File: config.mk
export PLATFORM = asap7
export DESIGN_NAME = autosym_sweep_ctrl_flat
export DESIGN_NICKNAME = d
export VERILOG_FILES = /design/src/rtl/autosym_sweep_ctrl_pkg.sv /design/src/rtl/autosym_sweep_ctrl_if.sv /design/src/rtl/autosym_sweep_ctrl_tag_pipe.sv /design/src/rtl/autosym_sweep_ctrl.sv /design/src/flat_wrapper.sv
export SDC_FILE = /design/constraint.sdc
export NUM_CORES = 1
export LEC_CHECK = 0
export ABC_AREA = 1
export BUFFER_PORTS_ARGS = -buffer_cell BUFx4_ASAP7_75t_R
export CORE_AREA = 1 1 17 10.8
export CORNER = TC
export DETAILED_ROUTE_END_ITERATION = 8
export DIE_AREA = 0 0 18 11.8
export PLACE_DENSITY = 0.73
export SLEW_MARGIN = 10
export SYNTH_ARGS = -nofsm -noshare
export SYNTH_HDL_FRONTEND = slang
export SYNTH_HIERARCHICAL = 1
export SYNTH_MINIMUM_KEEP_SIZE = 0
export SYNTH_SLANG_ARGS = --single-unit
File: constraint.sdc
# times in ps, capacitances in fF
create_clock -name clk -period 500 [get_ports clk]
set_input_delay 50 -clock clk [delete_from_list [all_inputs] [get_ports clk]]
set_output_delay 50 -clock clk [all_outputs]
set_load 5 [all_outputs]
File: src/rtl/autosym_sweep_ctrl_pkg.sv
// Shared types and constants for the autosymmetry sweep controller.
// AUTOSYM_EARLY_EXIT_EN is consumed by the top, not here.
package autosym_pkg;

    localparam int N_IN_DEF = 16;
    localparam int MAX_LAT  = 7;

    typedef enum logic [1:0] {
        ST_IDLE  = 2'd0,
        ST_SWEEP = 2'd1,
        ST_DRAIN = 2'd2
    } state_e;

    function automatic int cnt_w(input int n);
        return n + 1;
    endfunction

endpackage

File: src/rtl/autosym_sweep_ctrl_if.sv
// Control, status and FUT stimulus/response bundle of the sweep controller.
// The slave side is the controller; the master side drives start/alpha/FUT.
interface autosym_sweep_ctrl_if
    import autosym_pkg::*;
#(
    parameter int N_IN  = N_IN_DEF,
    parameter int CNT_W = cnt_w(N_IN)
);

    logic             start;
    logic             abort;
    logic [N_IN-1:0]  alpha;
    logic [N_IN-1:0]  vec_a;
    logic [N_IN-1:0]  vec_b;
    logic             y_a;
    logic             y_b;
    logic             busy;
    logic             done;
    logic             is_sym;
    logic [CNT_W-1:0] mismatch_cnt;
    logic [CNT_W-1:0] onset_cnt;
    logic [N_IN-1:0]  first_fail;

    modport master (
        output start, abort, alpha, y_a, y_b,
        input  vec_a, vec_b, busy, done, is_sym,
        input  mismatch_cnt, onset_cnt, first_fail
    );

    modport slave (
        input  start, abort, alpha, y_a, y_b,
        output vec_a, vec_b, busy, done, is_sym,
        output mismatch_cnt, onset_cnt, first_fail
    );

endinterface

File: src/rtl/autosym_sweep_ctrl_tag_pipe.sv
// LAT-deep (valid, x) delay line that tracks which x a FUT response belongs to.
// LAT=0 degenerates to a wire; flush drops every in-flight tag.
module autosym_tag_pipe #(
    parameter int W   = 16,
    parameter int LAT = 0
) (
    input  logic         clk,
    input  logic         rst_n,
    input  logic         flush_i,
    input  logic         in_vld_i,
    input  logic [W-1:0] in_x_i,
    output logic         out_vld_o,
    output logic [W-1:0] out_x_o
);

    if (LAT == 0) begin : g_wire
        logic unused_pipe;
        assign unused_pipe = ^{clk, rst_n, flush_i};
        assign out_vld_o   = in_vld_i;
        assign out_x_o     = in_x_i;
    end else begin : g_reg
        logic [LAT-1:0] vld_q;
        logic [W-1:0]   x_q [LAT];

        // shift tags one stage per cycle; flush kills all valids
        always_ff @(posedge clk or negedge rst_n) begin
            if (!rst_n) begin
                vld_q <= '0;
                for (int i = 0; i < LAT; i++) begin
                    x_q[i] <= '0;
                end
            end else begin
                vld_q[0] <= in_vld_i & ~flush_i;
                x_q[0]   <= in_x_i;
                for (int i = 1; i < LAT; i++) begin
                    vld_q[i] <= vld_q[i-1] & ~flush_i;
                    x_q[i]   <= x_q[i-1];
                end
            end
        end

        assign out_vld_o = vld_q[LAT-1];
        assign out_x_o   = x_q[LAT-1];
    end

endmodule

File: src/rtl/autosym_sweep_ctrl.sv
// Sweeps every x through FUT copies A(x) and B(x^alpha) and tallies results.
// Define AUTOSYM_EARLY_EXIT_EN to stop the sweep at the first mismatch.
module autosym_sweep_ctrl
    import autosym_pkg::*;
#(
    parameter int N_IN  = N_IN_DEF,
    parameter int LAT   = 0,
    parameter int CNT_W = cnt_w(N_IN)
) (
    input logic                 clk,
    input logic                 rst_n,
    autosym_sweep_ctrl_if.slave bus
);

    localparam logic [1:0] S_IDLE  = ST_IDLE;
    localparam logic [1:0] S_SWEEP = ST_SWEEP;
    localparam logic [1:0] S_DRAIN = ST_DRAIN;

    localparam int DW = $clog2(MAX_LAT + 1);
    localparam logic [DW-1:0] DRN_LAST =
        (LAT > 0) ? DW'(LAT - 1) : '0;

`ifdef AUTOSYM_EARLY_EXIT_EN
    localparam bit EARLY = 1'b1;
`else
    localparam bit EARLY = 1'b0;
`endif

    logic [1:0]       state_q, state_d;
    logic [N_IN-1:0]  x_q, x_d;
    logic [N_IN-1:0]  alpha_q, alpha_d;
    logic [DW-1:0]    drn_q, drn_d;
    logic [CNT_W-1:0] mism_q, mism_d;
    logic [CNT_W-1:0] onset_q, onset_d;
    logic [N_IN-1:0]  ffail_q, ffail_d;
    logic             is_sym_q, is_sym_d;
    logic             done_q, done_d;

    logic             iss_vld;
    logic             rsp_vld;
    logic [N_IN-1:0]  rsp_x;
    logic             flush;
    logic             miss;
    logic             first;
    logic             stop;
    logic             finish;
    logic             abort_hit;

    assign iss_vld = (state_q == S_SWEEP);

    autosym_tag_pipe #(
        .W   (N_IN),
        .LAT (LAT)
    ) u_pipe (
        .clk       (clk),
        .rst_n     (rst_n),
        .flush_i   (flush),
        .in_vld_i  (iss_vld),
        .in_x_i    (x_q),
        .out_vld_o (rsp_vld),
        .out_x_o   (rsp_x)
    );

    // next-state: sequencing, response tally and result latching
    always_comb begin
        state_d  = state_q;
        x_d      = x_q;
        alpha_d  = alpha_q;
        drn_d    = drn_q;
        mism_d   = mism_q;
        onset_d  = onset_q;
        ffail_d  = ffail_q;
        is_sym_d = is_sym_q;
        done_d   = 1'b0;
        flush    = 1'b0;
        finish   = 1'b0;

        miss      = rsp_vld && (bus.y_a != bus.y_b);
        first     = miss && (mism_q == '0);
        stop      = EARLY && first;
        abort_hit = bus.abort && (state_q != S_IDLE);

        if (rsp_vld) begin
            onset_d = onset_q + CNT_W'(bus.y_a);
            if (miss) begin
                mism_d = mism_q + CNT_W'(1);
            end
            if (first) begin
                ffail_d = rsp_x;
            end
        end

        unique case (state_q)
            S_IDLE: begin
                if (bus.start && !bus.abort) begin
                    alpha_d  = bus.alpha;
                    x_d      = '0;
                    drn_d    = '0;
                    mism_d   = '0;
                    onset_d  = '0;
                    ffail_d  = '0;
                    is_sym_d = 1'b0;
                    state_d  = S_SWEEP;
                end
            end
            S_SWEEP: begin
                if (stop || (x_q == '1)) begin
                    flush = stop;
                    if (LAT == 0) begin
                        finish = 1'b1;
                    end else begin
                        drn_d   = '0;
                        state_d = S_DRAIN;
                    end
                end else begin
                    x_d = x_q + N_IN'(1);
                end
            end
            S_DRAIN: begin
                flush = stop;
                if (drn_q == DRN_LAST) begin
                    finish = 1'b1;
                end else begin
                    drn_d = drn_q + DW'(1);
                end
            end
            default: begin
                state_d = S_IDLE;
            end
        endcase

        if (finish) begin
            state_d  = S_IDLE;
            done_d   = 1'b1;
            is_sym_d = (mism_d == '0);
        end

        if (abort_hit) begin
            state_d  = S_IDLE;
            flush    = 1'b1;
            done_d   = 1'b0;
            is_sym_d = 1'b0;
        end
    end

    // state registers, cleared asynchronously
    always_ff @(posedge clk or negedge rst_n) begin
        if (!rst_n) begin
            state_q  <= S_IDLE;
            x_q      <= '0;
            alpha_q  <= '0;
            drn_q    <= '0;
            mism_q   <= '0;
            onset_q  <= '0;
            ffail_q  <= '0;
            is_sym_q <= 1'b0;
            done_q   <= 1'b0;
        end else begin
            state_q  <= state_d;
            x_q      <= x_d;
            alpha_q  <= alpha_d;
            drn_q    <= drn_d;
            mism_q   <= mism_d;
            onset_q  <= onset_d;
            ffail_q  <= ffail_d;
            is_sym_q <= is_sym_d;
            done_q   <= done_d;
        end
    end

    assign bus.vec_a        = x_q;
    assign bus.vec_b        = x_q ^ alpha_q;
    assign bus.busy         = (state_q != S_IDLE);
    assign bus.done         = done_q;
    assign bus.is_sym       = is_sym_q;
    assign bus.mismatch_cnt = mism_q;
    assign bus.onset_cnt    = onset_q;
    assign bus.first_fail   = ffail_q;

endmodule

File: src/flat_wrapper.sv
// flat-port wrapper written by rule: the top's interface ports become plain ports
module autosym_sweep_ctrl_flat import autosym_pkg::*;
#(
    parameter int N_IN  = N_IN_DEF,
    parameter int LAT   = 0,
    parameter int CNT_W = cnt_w(N_IN)
)
  (clk, rst_n, bus_start, bus_abort, bus_alpha, bus_y_a, bus_y_b, bus_vec_a, bus_vec_b, bus_busy, bus_done, bus_is_sym, bus_mismatch_cnt, bus_onset_cnt, bus_first_fail);
  autosym_sweep_ctrl_if #(.N_IN(N_IN), .CNT_W(CNT_W)) bus_i ();
  input logic clk;
  input logic rst_n;
  input wire logic [$bits(bus_i.start)-1:0] bus_start;
  input wire logic [$bits(bus_i.abort)-1:0] bus_abort;
  input wire logic [$bits(bus_i.alpha)-1:0] bus_alpha;
  input wire logic [$bits(bus_i.y_a)-1:0] bus_y_a;
  input wire logic [$bits(bus_i.y_b)-1:0] bus_y_b;
  output wire logic [$bits(bus_i.vec_a)-1:0] bus_vec_a;
  output wire logic [$bits(bus_i.vec_b)-1:0] bus_vec_b;
  output wire logic [$bits(bus_i.busy)-1:0] bus_busy;
  output wire logic [$bits(bus_i.done)-1:0] bus_done;
  output wire logic [$bits(bus_i.is_sym)-1:0] bus_is_sym;
  output wire logic [$bits(bus_i.mismatch_cnt)-1:0] bus_mismatch_cnt;
  output wire logic [$bits(bus_i.onset_cnt)-1:0] bus_onset_cnt;
  output wire logic [$bits(bus_i.first_fail)-1:0] bus_first_fail;
  assign bus_i.start = bus_start;
  assign bus_i.abort = bus_abort;
  assign bus_i.alpha = bus_alpha;
  assign bus_i.y_a = bus_y_a;
  assign bus_i.y_b = bus_y_b;
  assign bus_vec_a = bus_i.vec_a;
  assign bus_vec_b = bus_i.vec_b;
  assign bus_busy = bus_i.busy;
  assign bus_done = bus_i.done;
  assign bus_is_sym = bus_i.is_sym;
  assign bus_mismatch_cnt = bus_i.mismatch_cnt;
  assign bus_onset_cnt = bus_i.onset_cnt;
  assign bus_first_fail = bus_i.first_fail;
  autosym_sweep_ctrl #(.N_IN(N_IN), .LAT(LAT), .CNT_W(CNT_W)) u_core (.clk(clk), .rst_n(rst_n), .bus(bus_i));
endmodule
# After elaboration in Yosys (flattened, before gate mapping)
# Index checks and enable logic that the tools add are counted.
# W data, S select, Z words.
# op_classes
add_sub_neg	4
n_eq_ne	9
n_mux	30
bitwise	1
n_reduce_logical	20
# op_table
operator	n
$mux W17	7
$mux W16	6
$logic_not A17 Y1	2
$pmux W16 S2	1
$add A17 B1 Y17	1
$add A17 B1 Y17 const B	1
$add A16 B1 Y16 const B	1
$eq A16 B16 Y1 const B	1
$xor A16 B16 Y16	1
$mux W1	8
$mux W2	3
$mux W3	2
$pmux W3 S2	1
$reduce_and A2 Y1	3
$reduce_and A3 Y1	2
$reduce_bool A2 Y1	3
$reduce_bool A3 Y1	2
$logic_and A1 B1 Y1	4
$ne A2 B2 Y1 const B	2
$ne A4 B1 Y1 const B	1
$pmux W2 S2	1
$add A3 B1 Y3 const B	1
$logic_not A3 Y1	1
$ne A3 B1 Y1 const B	1
other kinds (8)	8
# word_totals
ff_bits	89
input_bits	22
out_inout_bits	85

# Longest topological paths before layout
# Gate-level depths: netlist of the first run.
# logic_depth
ltp_word	9
depth_mapped	14
mapped_depth_nobuf	11

# By module
# The synthesis of the first run kept the hierarchy.
# by_module_without_submodules
mod	instances	cells_per_inst	area_per_inst_um2	seq_area_each_um2
autosym_sweep_ctrl	1	530	73.789	32.222
autosym_tag_pipe	1	17	1.239	0.000

# Least setup slack after synthesis of the first run
# Ideal clock, no wire load.
# synth_timing
path_type	register to register
start	register u_core.state_q[0]
end	register u_core.onset_q[11] (netlist: u_core/bus.onset_cnt[11])
arrival_time_ps	387.1
required_time_ps	477.1
path_slack_ps	90.0
stages_incl_launch_ff	14
path_buffers	3
synth_period_minus_slack_ps	410.0
cell_sequence	DFFASRHQNx1 > BUFx4f > INVx1 > BUFx2 > BUFx2 > AND3x4 > NAND2x2 > OR4x2 > INVx1 > NAND2x1 > INVx2 > AND3x1 > NOR2x1 > NOR2x1
# synth_between
elab_chain_len	4
elab_cells_between_ends	5
# synth_lines
element	line	text
from (decl)	autosym_sweep_ctrl.sv:29	logic [1:0] state_q, state_d;
from (signal assigned)	autosym_sweep_ctrl.sv:159	state_q <= state_d;
$eq A2 B1 Y1 *	autosym_sweep_ctrl.sv:49	assign iss_vld = (state_q == S_SWEEP);
net u_core.rsp_vld	autosym_sweep_ctrl.sv:40	logic rsp_vld;
$mux W17 *	autosym_sweep_ctrl.sv:83	if (rsp_vld) begin
$mux W17	autosym_sweep_ctrl.sv:95	if (bus.start && !bus.abort) begin
$mux W17 *	autosym_sweep_ctrl.sv:93	unique case (state_q)
net u_core.onset_d[11]	autosym_sweep_ctrl.sv:34	logic [CNT_W-1:0] onset_q, onset_d;
to (signal assigned)	autosym_sweep_ctrl.sv:164	onset_q <= onset_d;
to (decl)	autosym_sweep_ctrl.sv:34	
# Mark *: on every way through the listed nets, which the timed path passes. The rest lies on a longest branch.
# A chain may end at the register's enable or synchronous reset.

# Worst setup path after layout of the first run
# layout_timing
start	register u_core.state_q[0]
end	register u_core.ffail_q[2] (netlist: u_core/bus.first_fail[2])
# layout_between
elab_chain_len	7
elab_cells_between_ends	8
# layout_lines
element	line	text
$eq A2 B1 Y1	autosym_sweep_ctrl.sv:49	
$logic_and A1 B1 Y1	autosym_sweep_ctrl.sv:78	miss = rsp_vld && (bus.y_a != bus.y_b);
$logic_and A1 B1 Y1	autosym_sweep_ctrl.sv:79	first = miss && (mism_q == '0);
$mux W16	autosym_sweep_ctrl.sv:88	if (first) begin
$mux W16	autosym_sweep_ctrl.sv:83	
$mux W16	autosym_sweep_ctrl.sv:95	
$mux W16 *	autosym_sweep_ctrl.sv:93	
net u_core.ffail_d[2]	autosym_sweep_ctrl.sv:35	logic [N_IN-1:0] ffail_q, ffail_d;
to (signal assigned)	autosym_sweep_ctrl.sv:165	ffail_q <= ffail_d;
to (decl)	autosym_sweep_ctrl.sv:35	
# Marks and branches as above.

==> results of run 1 <==
report_power, final:
group,internal (µW),switching [µW],leakage (µW)
Combinational,108,143,0.0543
Clock,58.3,72.6,0.00227
Sequential,177,22.2,0.0128
Total,343,238,0.0694
per-layer routing:
metal | vias to the layer above | track usage | routed length (µm)
M7 | - | 0 | 0
M6 | 0 | 0 | 0
M5 | 0 | 0.02306 | 58
M4 | 76 | 0.02885 | 150
M3 | 306 | 0.1557 | 659
M2 | 2813 | 0.2317 | 637
M1 | 1925 | - | -
critical path, stage by stage, from the launching register on:
cell	delay, ps
DFFASRHQNx1	93
INVx1	53
INVx1	20
NOR2x1	39
AND5x2	110
NOR2x1	31
AOI211x1	20
path summary, 6_finish.rpt:
path | startpoint | to | slack, ps | cells after the start
max reg2reg | u_core/state_q[0]$_DFFE_PN0P_ | u_core/bus.first_fail[2]$_DFF_PN0_ | 105 | 6
max in group asynchronous | rst_n | u_core/bus.vec_a[3]$_DFFE_PN0P_ | 409 | 1
min in group clk | bus_alpha[10] | u_core/alpha_q[10]$_DFFE_PN0P_ | 9 | 2
max | u_core/state_q[0]$_DFFE_PN0P_ | u_core/bus.first_fail[2]$_DFF_PN0_ | 105 | 6
min | rst_n | u_core/bus.first_fail[13]$_DFF_PN0_ | 7 | 1
min reg2reg | u_core/bus.onset_cnt[10]$_DFF_PN0_ | u_core/bus.onset_cnt[10]$_DFF_PN0_ | 64 | 1
registers in the layout (all words and copies together), names as in the netlist:
signal / flops
u_core/bus.mismatch_cnt: 17
u_core/bus.first_fail: 16
u_core/state_q: 1
u_core/alpha_q: 16
u_core/bus.is_sym: 1
u_core/bus.done: 1
u_core/bus.vec_a: 16
u_core/bus.onset_cnt: 17
synthesized netlist by cell type, drive strengths merged:
cell / count
XNOR2: 2
OAI21: 14
AND2: 11
NAND3: 7
AO22: 12
XOR2: 31
AOI22: 1
AND5: 3
AND3: 18
OA21: 5
AND4: 3
NAND2: 59
NOR3: 6
AO21: 25
OR3: 2
AOI211: 18
DFFASRHQN: 85
OA211: 1
TIEHI: 1
AOI21: 12
NOR2: 77
INV: 115
BUF: 34
OR4: 1
OAI22: 4
layout by cell type, fill, tap and decap left out, types with 2 or more instances in the layout:
cell type,netlist,layout
AND5x1,2,2
OA21x2,5,5
XNOR2x2,2,2
AND4x1,3,3
AND2x2,11,11
INVx3,2,4
NAND3x1,7,7
AOI21x1,12,12
AOI211x1,18,18
NOR3x1,6,6
XOR2x2,31,31
INVx1,103,103
OAI21x1,14,14
NAND2x1,56,56
DFFASRHQNx1,85,85
INVx2,10,10
TIEHIx1,1,85
AO22x2,10,10
AND3x1,17,17
AO21x1,25,25
OR3x1,2,2
OAI22x1,4,4
NAND2x2,3,3
NOR2x1,76,76
AO22x1,2,2
BUFx8,0,2
BUFx4,0,115
INVx5,0,2
final cells by class:
class                           count  area (µm²)  share of cell area
Multi-Input combinational cell    312       34.73              0.3822
Sequential cell                    85       32.22              0.3546
Timing Repair Buffer              108       11.05              0.1216
Inverter                          115       5.234             0.05760
Tie cell                           85       3.718             0.04091
Tap cell                           72       2.100             0.02310
Clock buffer                       12       1.473             0.01620
Clock inverter                      4      0.3499            0.003850
kinds of logic (layout without fill, tap and decap cells):
logic type	after synthesis	after routing	share of synthesized area
flops	85	85	0.4295
simple gates	187	187	0.2398
other cells	1	85	0.0005830
buf+inv	149	239	0.1071
compound gates	92	92	0.1525
xor+xnor	33	33	0.07054
metrics by stage:
| stage | instance area [µm²] | setup slack, ps | total power (µW) | hold slack, ps |
|---|---|---|---|---|
| global placement | 89.05 | 119.4 | 451.8 | 63.29 |
| detailed placement | 89.05 | 110.6 | 454.1 | 63.76 |
| finish | 90.88 | 105.4 | 580.3 | 6.854 |
| floorplan | 78.70 | 89.97 | 380.9 | 28.84 |
| global route | 90.88 | 89.20 | 601.4 | 3.118 |
| CTS | 90.88 | 106.5 | 583.5 | 6.908 |
==> metrics.txt, run 1 <==
TritonCTS buffer count=9; cell total after placement=777; vias in the first global route=4796; Routed Antenna Nets=0; final setup fails=0; Clock transition at path regs=26 ps; fmax=2.534 GHz; Final Non-Filler Cells=793; DRT Pass-1 Iters=3; Final Cycle Share=0.7893; Placer Congestion=0.5552; number of H-tree levels=3; critical path class=reg -> reg; crit start category=flip-flop; Synth Cell Area=75.03 µm²; Die W=18 µm; # DRC=0; Post-Syn Instances=between 500 and 600; relative max-transition margin=0.1327; status=completed; shortest period the worst path allows=394.6 ps; fin nets=738; root buf cell=BUFx4; Crit Path Max Fanout=32; largest net degree at the start of global routing=86; first-pass GRT wire length=2.418 mm; Layout fillers=about 830; Initial Util=0.4846; Post-Route Setup TNS=0 ps; #FFs+latches synth=85; Rows=36; vias=5120; DPL Wire Length=1.136 mm; pins over their slew limit=0; Ys Warns=34; Max Cap Viol=0; Syn-to-layout area delta=21.12%; input/output buffers=106; core area=154.8 µm²; Worst Clk Skew=5.354 ps; register area share after synthesis=0.4295; WL/cell=about 1.9 µm; ant diodes=0; Cell variety after synth=36; Arrival @ worst endpoint=438 ps; Post-CTS Resized=0; Die Height=about 12 µm; GRT Overall Usage=0.08880; fraction of layout cells with a size suffix above 1=0.2816; routed wire length=between 1.5 and 2 mm; grt total ovfl=0; post-layout util=0.5869; synthesized area per cell=roughly 0.14 µm²; Critical Path RT=544 ps; vias per cell=6.456; RSZ-0062 raised after global routing=false; final hold violations=0; post-CTS setup buffer count=0; num ports=107; clock sink total=85; CTS tree=done; area leader, netlist=DFFASRHQNx1; Slew @ Worst Pin=277.5 ps; Critical Path End Type=flip-flop; Lkg Pwr=0.06937 µW; Pwr per Cell Area=6386 nW/µm²; HP Class=in -> async; share of the synthesized area in the top cell type=0.4295; clk buf depth=2; Die Footprint=212.4 µm²; maximum VDD drop=2873 µV; Area contributors post-synth=DFFASRHQNx1 (43%), NOR2x1 (8.9%), XOR2x2 (6.6%), NAND2x1 (6.5%), INVx1 (6.0%); CTS Hold Bufs=0; DRT iter0 DRCs=between 100 and 150; worst-skew pair later-pin latency=65 ps
Note: power is estimated with default switching activity, not from simulation.
==> inputs of run 2 (changes only) <==
Clock period 500 ps to 390 ps, I/O delays scaled along.
==> metrics.txt, run 2 (synthesized netlist as in run 1, its figures left out) <==
status=completed; root buf cell=BUFx4; fmax=3.103 GHz (+22%); Final Non-Filler Cells=812 (+2.4%); core area=154.8 µm² (unchanged); DRT Pass-1 Iters=3 (unchanged); Logic pwr share=0.435 (+0.003); worst-skew pair later-pin latency=66 ps (about the same); Die Height=11.80 µm (unchanged); Crit Path Max Fanout=6 (-81%); pins over their slew limit=0 (unchanged); number of H-tree levels=3 (unchanged); cell total after placement=780 (+0.39%); r2r endpoint=u_core/bus.is_sym$_DFFE_PN0P_; WL/cell=1.892 µm (-0.39%); Critical Path End Type=flip-flop; vias=5206 (+1.7%); Lkg Pwr=0.07100 µW (+2.4%); Clock transition at path regs=27 ps (about the same); TritonCTS buffer count=9 (unchanged); Pint=444.1 µW (+30%); vias per cell=6.411 (-0.70%); post-CTS setup buffer count=0 (unchanged); # DRC=0 (unchanged); Syn-to-layout area delta=23.07%; Pwr per Cell Area=8107 nW/µm² (+27%); DRT iter0 DRCs=128 (-5.9%); reg-to-reg slack, setup=68 ps (-38 ps); Slew @ Worst Pin=267.3 ps (-10.20 ps); Clk network pwr share=0.226 (about the same); Final Cycle Share=0.8265 (+0.03716); Routed Antenna Nets=0 (unchanged); first-pass GRT wire length=2.479 mm (+2.5%); Total Power=748.5 µW (+29%); grt total ovfl=0 (unchanged); CTS tree=done; Layout fillers=810 (-1.8%); worst setup path endpoint=u_core/bus.is_sym$_DFFE_PN0P_; RSZ-0062 raised after global routing=false; HP Class=in -> async; Placer Congestion=0.5789 (+4.3%); Arrival @ worst endpoint=369 ps (-69 ps); Switch Pwr=304.4 µW (+28%); maximum VDD drop=4305 µV (+50%); Die W=18 µm (unchanged); fin nets=757 (+2.6%); Worst Clk Skew=5.016 ps (-0.3375 ps); shortest period the worst path allows=322.3 ps (-72.33 ps); input/output buffers=106 (unchanged); Post-Route Setup TNS=0 ps (unchanged); final setup fails=0 (unchanged); Critical Path RT=437 ps (-107 ps); clock sink total=85 (unchanged); Die Footprint=212.4 µm² (unchanged); Initial Util=0.4846 (unchanged); r2r startpoint=u_core/bus.mismatch_cnt[1]$_DFF_PN0_; Max Cap Viol=0 (unchanged); Post-CTS Resized=0 (unchanged); commonest non-fill, non-tap cell in the layout=BUFx4; final hold violations=0 (unchanged); Critical Path Source=u_core/bus.mismatch_cnt[1]$_DFF_PN0_; most frequent cells in the layout=BUFx4 (115), INVx1 (102), DFFASRHQNx1 (85), TIEHIx1 (85), NOR2x1 (76); DPL Wire Length=1.155 mm (+1.7%); ant diodes=0 (unchanged); clk buf depth=2 (unchanged); Worst Reg-to-Reg Cells=10 (+4); GRT Overall Usage=0.09087 (+0.002068); critical path class=reg -> reg; fraction of layout cells with a size suffix above 1=0.3014 (+0.01980); crit start category=flip-flop; num ports=107 (unchanged); relative max-transition margin=0.1646 (+0.03189); largest net degree at the start of global routing=86 (unchanged); routed wire length=1.536 mm (+2.0%); Rows=36 (unchanged); sw frac=0.4066 (-0.002732); vias in the first global route=4777 (-0.40%); share of power burned in registers=0.338 (-0.004)
## run 2: cell count changes in the layout (fill, tap and decap cells not counted), sizes merged
cell	previous run	this run
BUF	120	139
## run 2: layer usage
| layer | track usage | routed length (µm) | share of wire | up-vias |
|---|---|---|---|---|
| M3 | 0.1577 | 652 | 0.42 | 331 |
| M5 | 0.02128 | 57 | 0.037 | 0 |
| M7 | 0 | 0 | 0 | - |
| M4 | 0.03033 | 150 | 0.098 | 72 |
| M2 | 0.2404 | 676 | 0.44 | 2840 |
| M1 | - | - | - | 1963 |
| M6 | 0 | 0 | 0 | 0 |
## run 2: repair_timing
item / CTS / global route
hold buffers: 16 / 0
endpoints found under the hold margin: 16 / 0
endpoints found under the setup margin: 0 / 0
## run 2: stage by stage
| stage | hold WS, ps | cell area, µm² | utilization | worst slack (ps) |
|---|---|---|---|---|
| after floorplan | 17.84 | 78.76 | - | 9.643 |
| after global placement | 63.95 | 89.33 | 0.5769 | 77.48 |
| after detailed placement | 64.27 | 89.33 | 0.5769 | 71.52 |
| after CTS | 12.22 | 92.34 | 0.5963 | 70.70 |
| after global routing | 9.990 | 92.34 | 0.5963 | 55.60 |
| final | 1.531 | 92.34 | 0.5963 | 67.68 |
## run 2: critical path, stage by stage (launching register included)
cell and delay [ps]:
DFFASRHQNx1 89, NOR2x2 30, NAND2x1 38, NOR2x1 31, NAND2x1 24, INVx1 14
OAI21x1 19, OAI21x1 16, NOR3x1 17, NAND2x1 12, OAI21x1 12
## run 2: how the worst min path moves through the flow
| stage | from | to | slack, ps | cells after the start |
|---|---|---|---|---|
| 6_report | rst_n | u_core/bus.first_fail[5]$_DFF_PN0_ | 2 | 1 |
| 5_1_grt | bus_alpha[15] | u_core/alpha_q[15]$_DFFE_PN0P_ | 10 | 3 |
| 4_1_cts | bus_abort | u_core/state_q[0]$_DFFE_PN0P_ | 12 | 3 |
| 3_5_place_dp | u_core/bus.onset_cnt[10]$_DFF_PN0_ | u_core/bus.onset_cnt[10]$_DFF_PN0_ | 64 | 1 |
| 3_3_place_gp | u_core/bus.onset_cnt[10]$_DFF_PN0_ | u_core/bus.onset_cnt[10]$_DFF_PN0_ | 64 | 1 |
| 2_1_floorplan | rst_n | u_core/alpha_q[0]$_DFFE_PN0P_ | 18 | 0 |
## run 2: power groups by stage
stage | combinational [µW] | clock [µW] | sequential [µW]
global placement | 322 | 0 | 259
global route | 341 | 180 | 256
finish | 326 | 169 | 253
floorplan | 235 | 0 | 254
detailed placement | 324 | 0 | 259
CTS | 328 | 172 | 254
## run 2: layout make-up
cell class                      instances  area, µm²  area share
Sequential cell                        85      32.22      0.3490
Tap cell                               72      2.100     0.02274
Inverter                              115      5.249     0.05685
Clock inverter                          4     0.3353    0.003632
Multi-Input combinational cell        312      34.73      0.3761
Clock buffer                           12      1.502     0.01626
Tie cell                               85      3.718     0.04027
Timing Repair Buffer                  127      12.48      0.1352
==> inputs of run 3 (changes only) <==
Clock period 390 ps to 300 ps, I/O delays scaled along.
==> metrics.txt, run 3 (synthesized netlist as in run 1, its figures left out) <==
vias per cell=6.343 (-1.1%); Switch Pwr=395.7 µW (+30%); slowest CP cell=DFFASRHQNx1; Logic pwr share=0.461 (+0.026); largest net degree at the start of global routing=55 (-36%); DPL Wire Length=1.174 mm (+1.6%); fraction of layout cells with a size suffix above 1=0.3550 (+0.05369); Total Power=976.4 µW (+30%); Max Cap Viol=0 (unchanged); Critical Path End Type=flip-flop; Rows=36 (unchanged); CTS tree=done; vias=5423 (+4.2%); routed wire length=1.588 mm (+3.4%); Arrival @ worst endpoint=352 ps (-18 ps); fmax=3.303 GHz (+6.5%); worst-skew pair later-pin latency=66 ps (about the same); slowest stage delay, CP=80 ps (-9 ps); Syn-to-layout area delta=29.87%; number of H-tree levels=3 (unchanged); GRT Overall Usage=0.09157 (+0.0006964); Layout fillers=812 (+0.25%); Clk network pwr share=0.208 (-0.018); root buf cell=BUFx4; critical path class=reg -> reg; Die Footprint=212.4 µm² (unchanged); Clock transition at path regs=26 ps (-2 ps); HP Class=in -> reg; final worst slack=-2.719 ps (-70.40 ps); crit-path cells=INVx6, BUFx6f, NAND2x2, NOR2x2, NAND2x2, AOI21x1, NAND2x1, NAND2x1, NOR3x1, NAND2x1, OAI21x1; Initial Util=0.4846 (unchanged); WL/cell=1.857 µm (-1.8%); Multi-input gate area=35.65 µm² (+2.6%); core area=154.8 µm² (unchanged); Critical Path RT=349 ps (-88 ps); RSZ-0062 raised after global routing=true; commonest non-fill, non-tap cell in the layout=BUFx4; status=finished, violations left; Final Cycle Share=1.009 (+0.1826); input/output buffers=106 (unchanged); Placer Congestion=0.5533 (-4.4%); vias in the first global route=5107 (+6.9%); final setup fails=1 (+1); Crit Path Max Fanout=6 (unchanged); Die W=18 µm (unchanged); most frequent cells in the layout=BUFx4 (115), INVx1 (100), DFFASRHQNx1 (85), TIEHIx1 (85), NOR2x1 (72); Pint=580.6 µW (+31%); # DRC=0 (unchanged); Lkg Pwr=0.08039 µW (+13%); relative max-transition margin=0.6386 (+0.4741); clk buf depth=2 (unchanged); TritonCTS buffer count=9 (unchanged); sw frac=0.4052 (-0.001403); fin nets=801 (+5.8%); DRT Pass-1 Iters=3 (unchanged); first-pass GRT wire length=2.506 mm (+1.1%); Pwr per Cell Area=10020 nW/µm² (+24%); Slew @ Worst Pin=115.6 ps (-151.7 ps); post-route cell area=97.44 µm² (+5.5%); failing checks=setup timing; most used cell, CP=NAND2x1; grt total ovfl=0 (unchanged); shortest period the worst path allows=302.7 ps (-19.60 ps); Routed Antenna Nets=0 (unchanged); share of power burned in registers=0.331 (-0.007); Register Area=32.22 µm² (unchanged); Worst Clk Skew=5.548 ps (+0.5320 ps); clock sink total=85 (unchanged); crit start category=flip-flop; pins over their slew limit=0 (unchanged); Die Height=11.80 µm (unchanged); maximum VDD drop=4595 µV (+6.7%); DRT iter0 DRCs=134 (+4.7%); Post-DP Area=92.89 µm² (+4.0%); ant diodes=0 (unchanged); num ports=107 (unchanged); final hold violations=0 (unchanged)
## run 3: changes by cell type in the layout (fill, tap and decap cells not counted), moves of 2 or more
| cell | change |
|---|---|
| BUFx2 | +4 |
| NOR2x2 | +4 |
| NOR3x2 | +2 |
| AND3x4 | +2 |
| BUFx6f | +6 |
| AND3x1 | -2 |
| NOR2x1 | -4 |
| BUFx3 | +34 |
| INVx1 | -2 |
| NOR3x1 | -2 |
## run 3: metrics by stage
step | setup slack (ps) | std cells | util | TNS (ps) | hold slack [ps]
6_report | -2.719 | 855 | 0.6293 | -2.719 | 5.110
5_1_grt | -11.75 | 855 | 0.6293 | -17.58 | 1.058
4_1_cts | 0.8785 | 849 | 0.6216 | 0 | 2.305
3_5_place_dp | -13.52 | 815 | 0.5999 | -19.08 | 55.60
3_3_place_gp | -6.629 | 815 | 0.5999 | -6.629 | 55.47
2_1_floorplan | -47.86 | 631 | - | -301.1 | 8.837
## run 3: critical path, delay by kind of cell (launching register included)
family	cells	cell delay (ps)
buf+inv	2	34
flops	1	80
compound gates	2	25
simple gates	7	141
## run 3: layout make-up
class	instances	share of cell area
clock buffer	12	0.01407
clock inverter	3	0.002394
inverter	115	0.05477
multi-input combinational	312	0.3659
sequential	85	0.3307
tap	72	0.02155
tie	85	0.03816
timing repair buffer	171	0.1725
## run 3: path summary, 6_finish.rpt
check / end / slack, ps / startpoint / cells past startpoint
worst max-delay path: u_core/bus.is_sym$_DFFE_PN0P_ / -3 / u_core/state_q[0]$_DFFE_PN0P_ / 11
worst min-delay path: u_core/state_q[0]$_DFFE_PN0P_ / 5 / bus_abort / 3
worst max register to register: u_core/bus.is_sym$_DFFE_PN0P_ / -3 / u_core/state_q[0]$_DFFE_PN0P_ / 11
worst min register to register: u_core/bus.onset_cnt[10]$_DFF_PN0_ / 67 / u_core/bus.onset_cnt[10]$_DFF_PN0_ / 1
max in group asynchronous: u_core/bus.first_fail[3]$_DFF_PN0_ / 212 / rst_n / 4
min in group asynchronous: u_core/bus.mismatch_cnt[3]$_DFF_PN0_ / 7 / rst_n / 3
## run 3: layer usage
layer | wire [µm] | up-vias | track usage | part of all wire
M2 | 649 | 2968 | 0.2241 | 0.41
M5 | 54 | 0 | 0.01991 | 0.034
M6 | 0 | 0 | 0 | 0
M3 | 723 | 340 | 0.1727 | 0.46
M4 | 161 | 67 | 0.03400 | 0.10
M1 | - | 2048 | - | -
M7 | 0 | - | 0 | 0
## run 3: timing repair
| item | in CTS | in global routing |
|---|---|---|
| endpoints found under the hold margin | 62 | 0 |
| setup endpoints to repair | 4 | 26 |
| setup buffers | 0 | 6 |
| resized for setup | 4 | 10 |
| pin swaps | 1 | 7 |
| hold buffers | 19 | 0 |
## run 3: power groups by stage
stage / clock network (µW) / logic, µW / registers (µW)
after floorplan: 0 / 311 / 330
after global placement: 0 / 438 / 330
after detailed placement: 0 / 441 / 331
after CTS: 206 / 447 / 323
after global routing: 215 / 469 / 325
final: 204 / 450 / 323
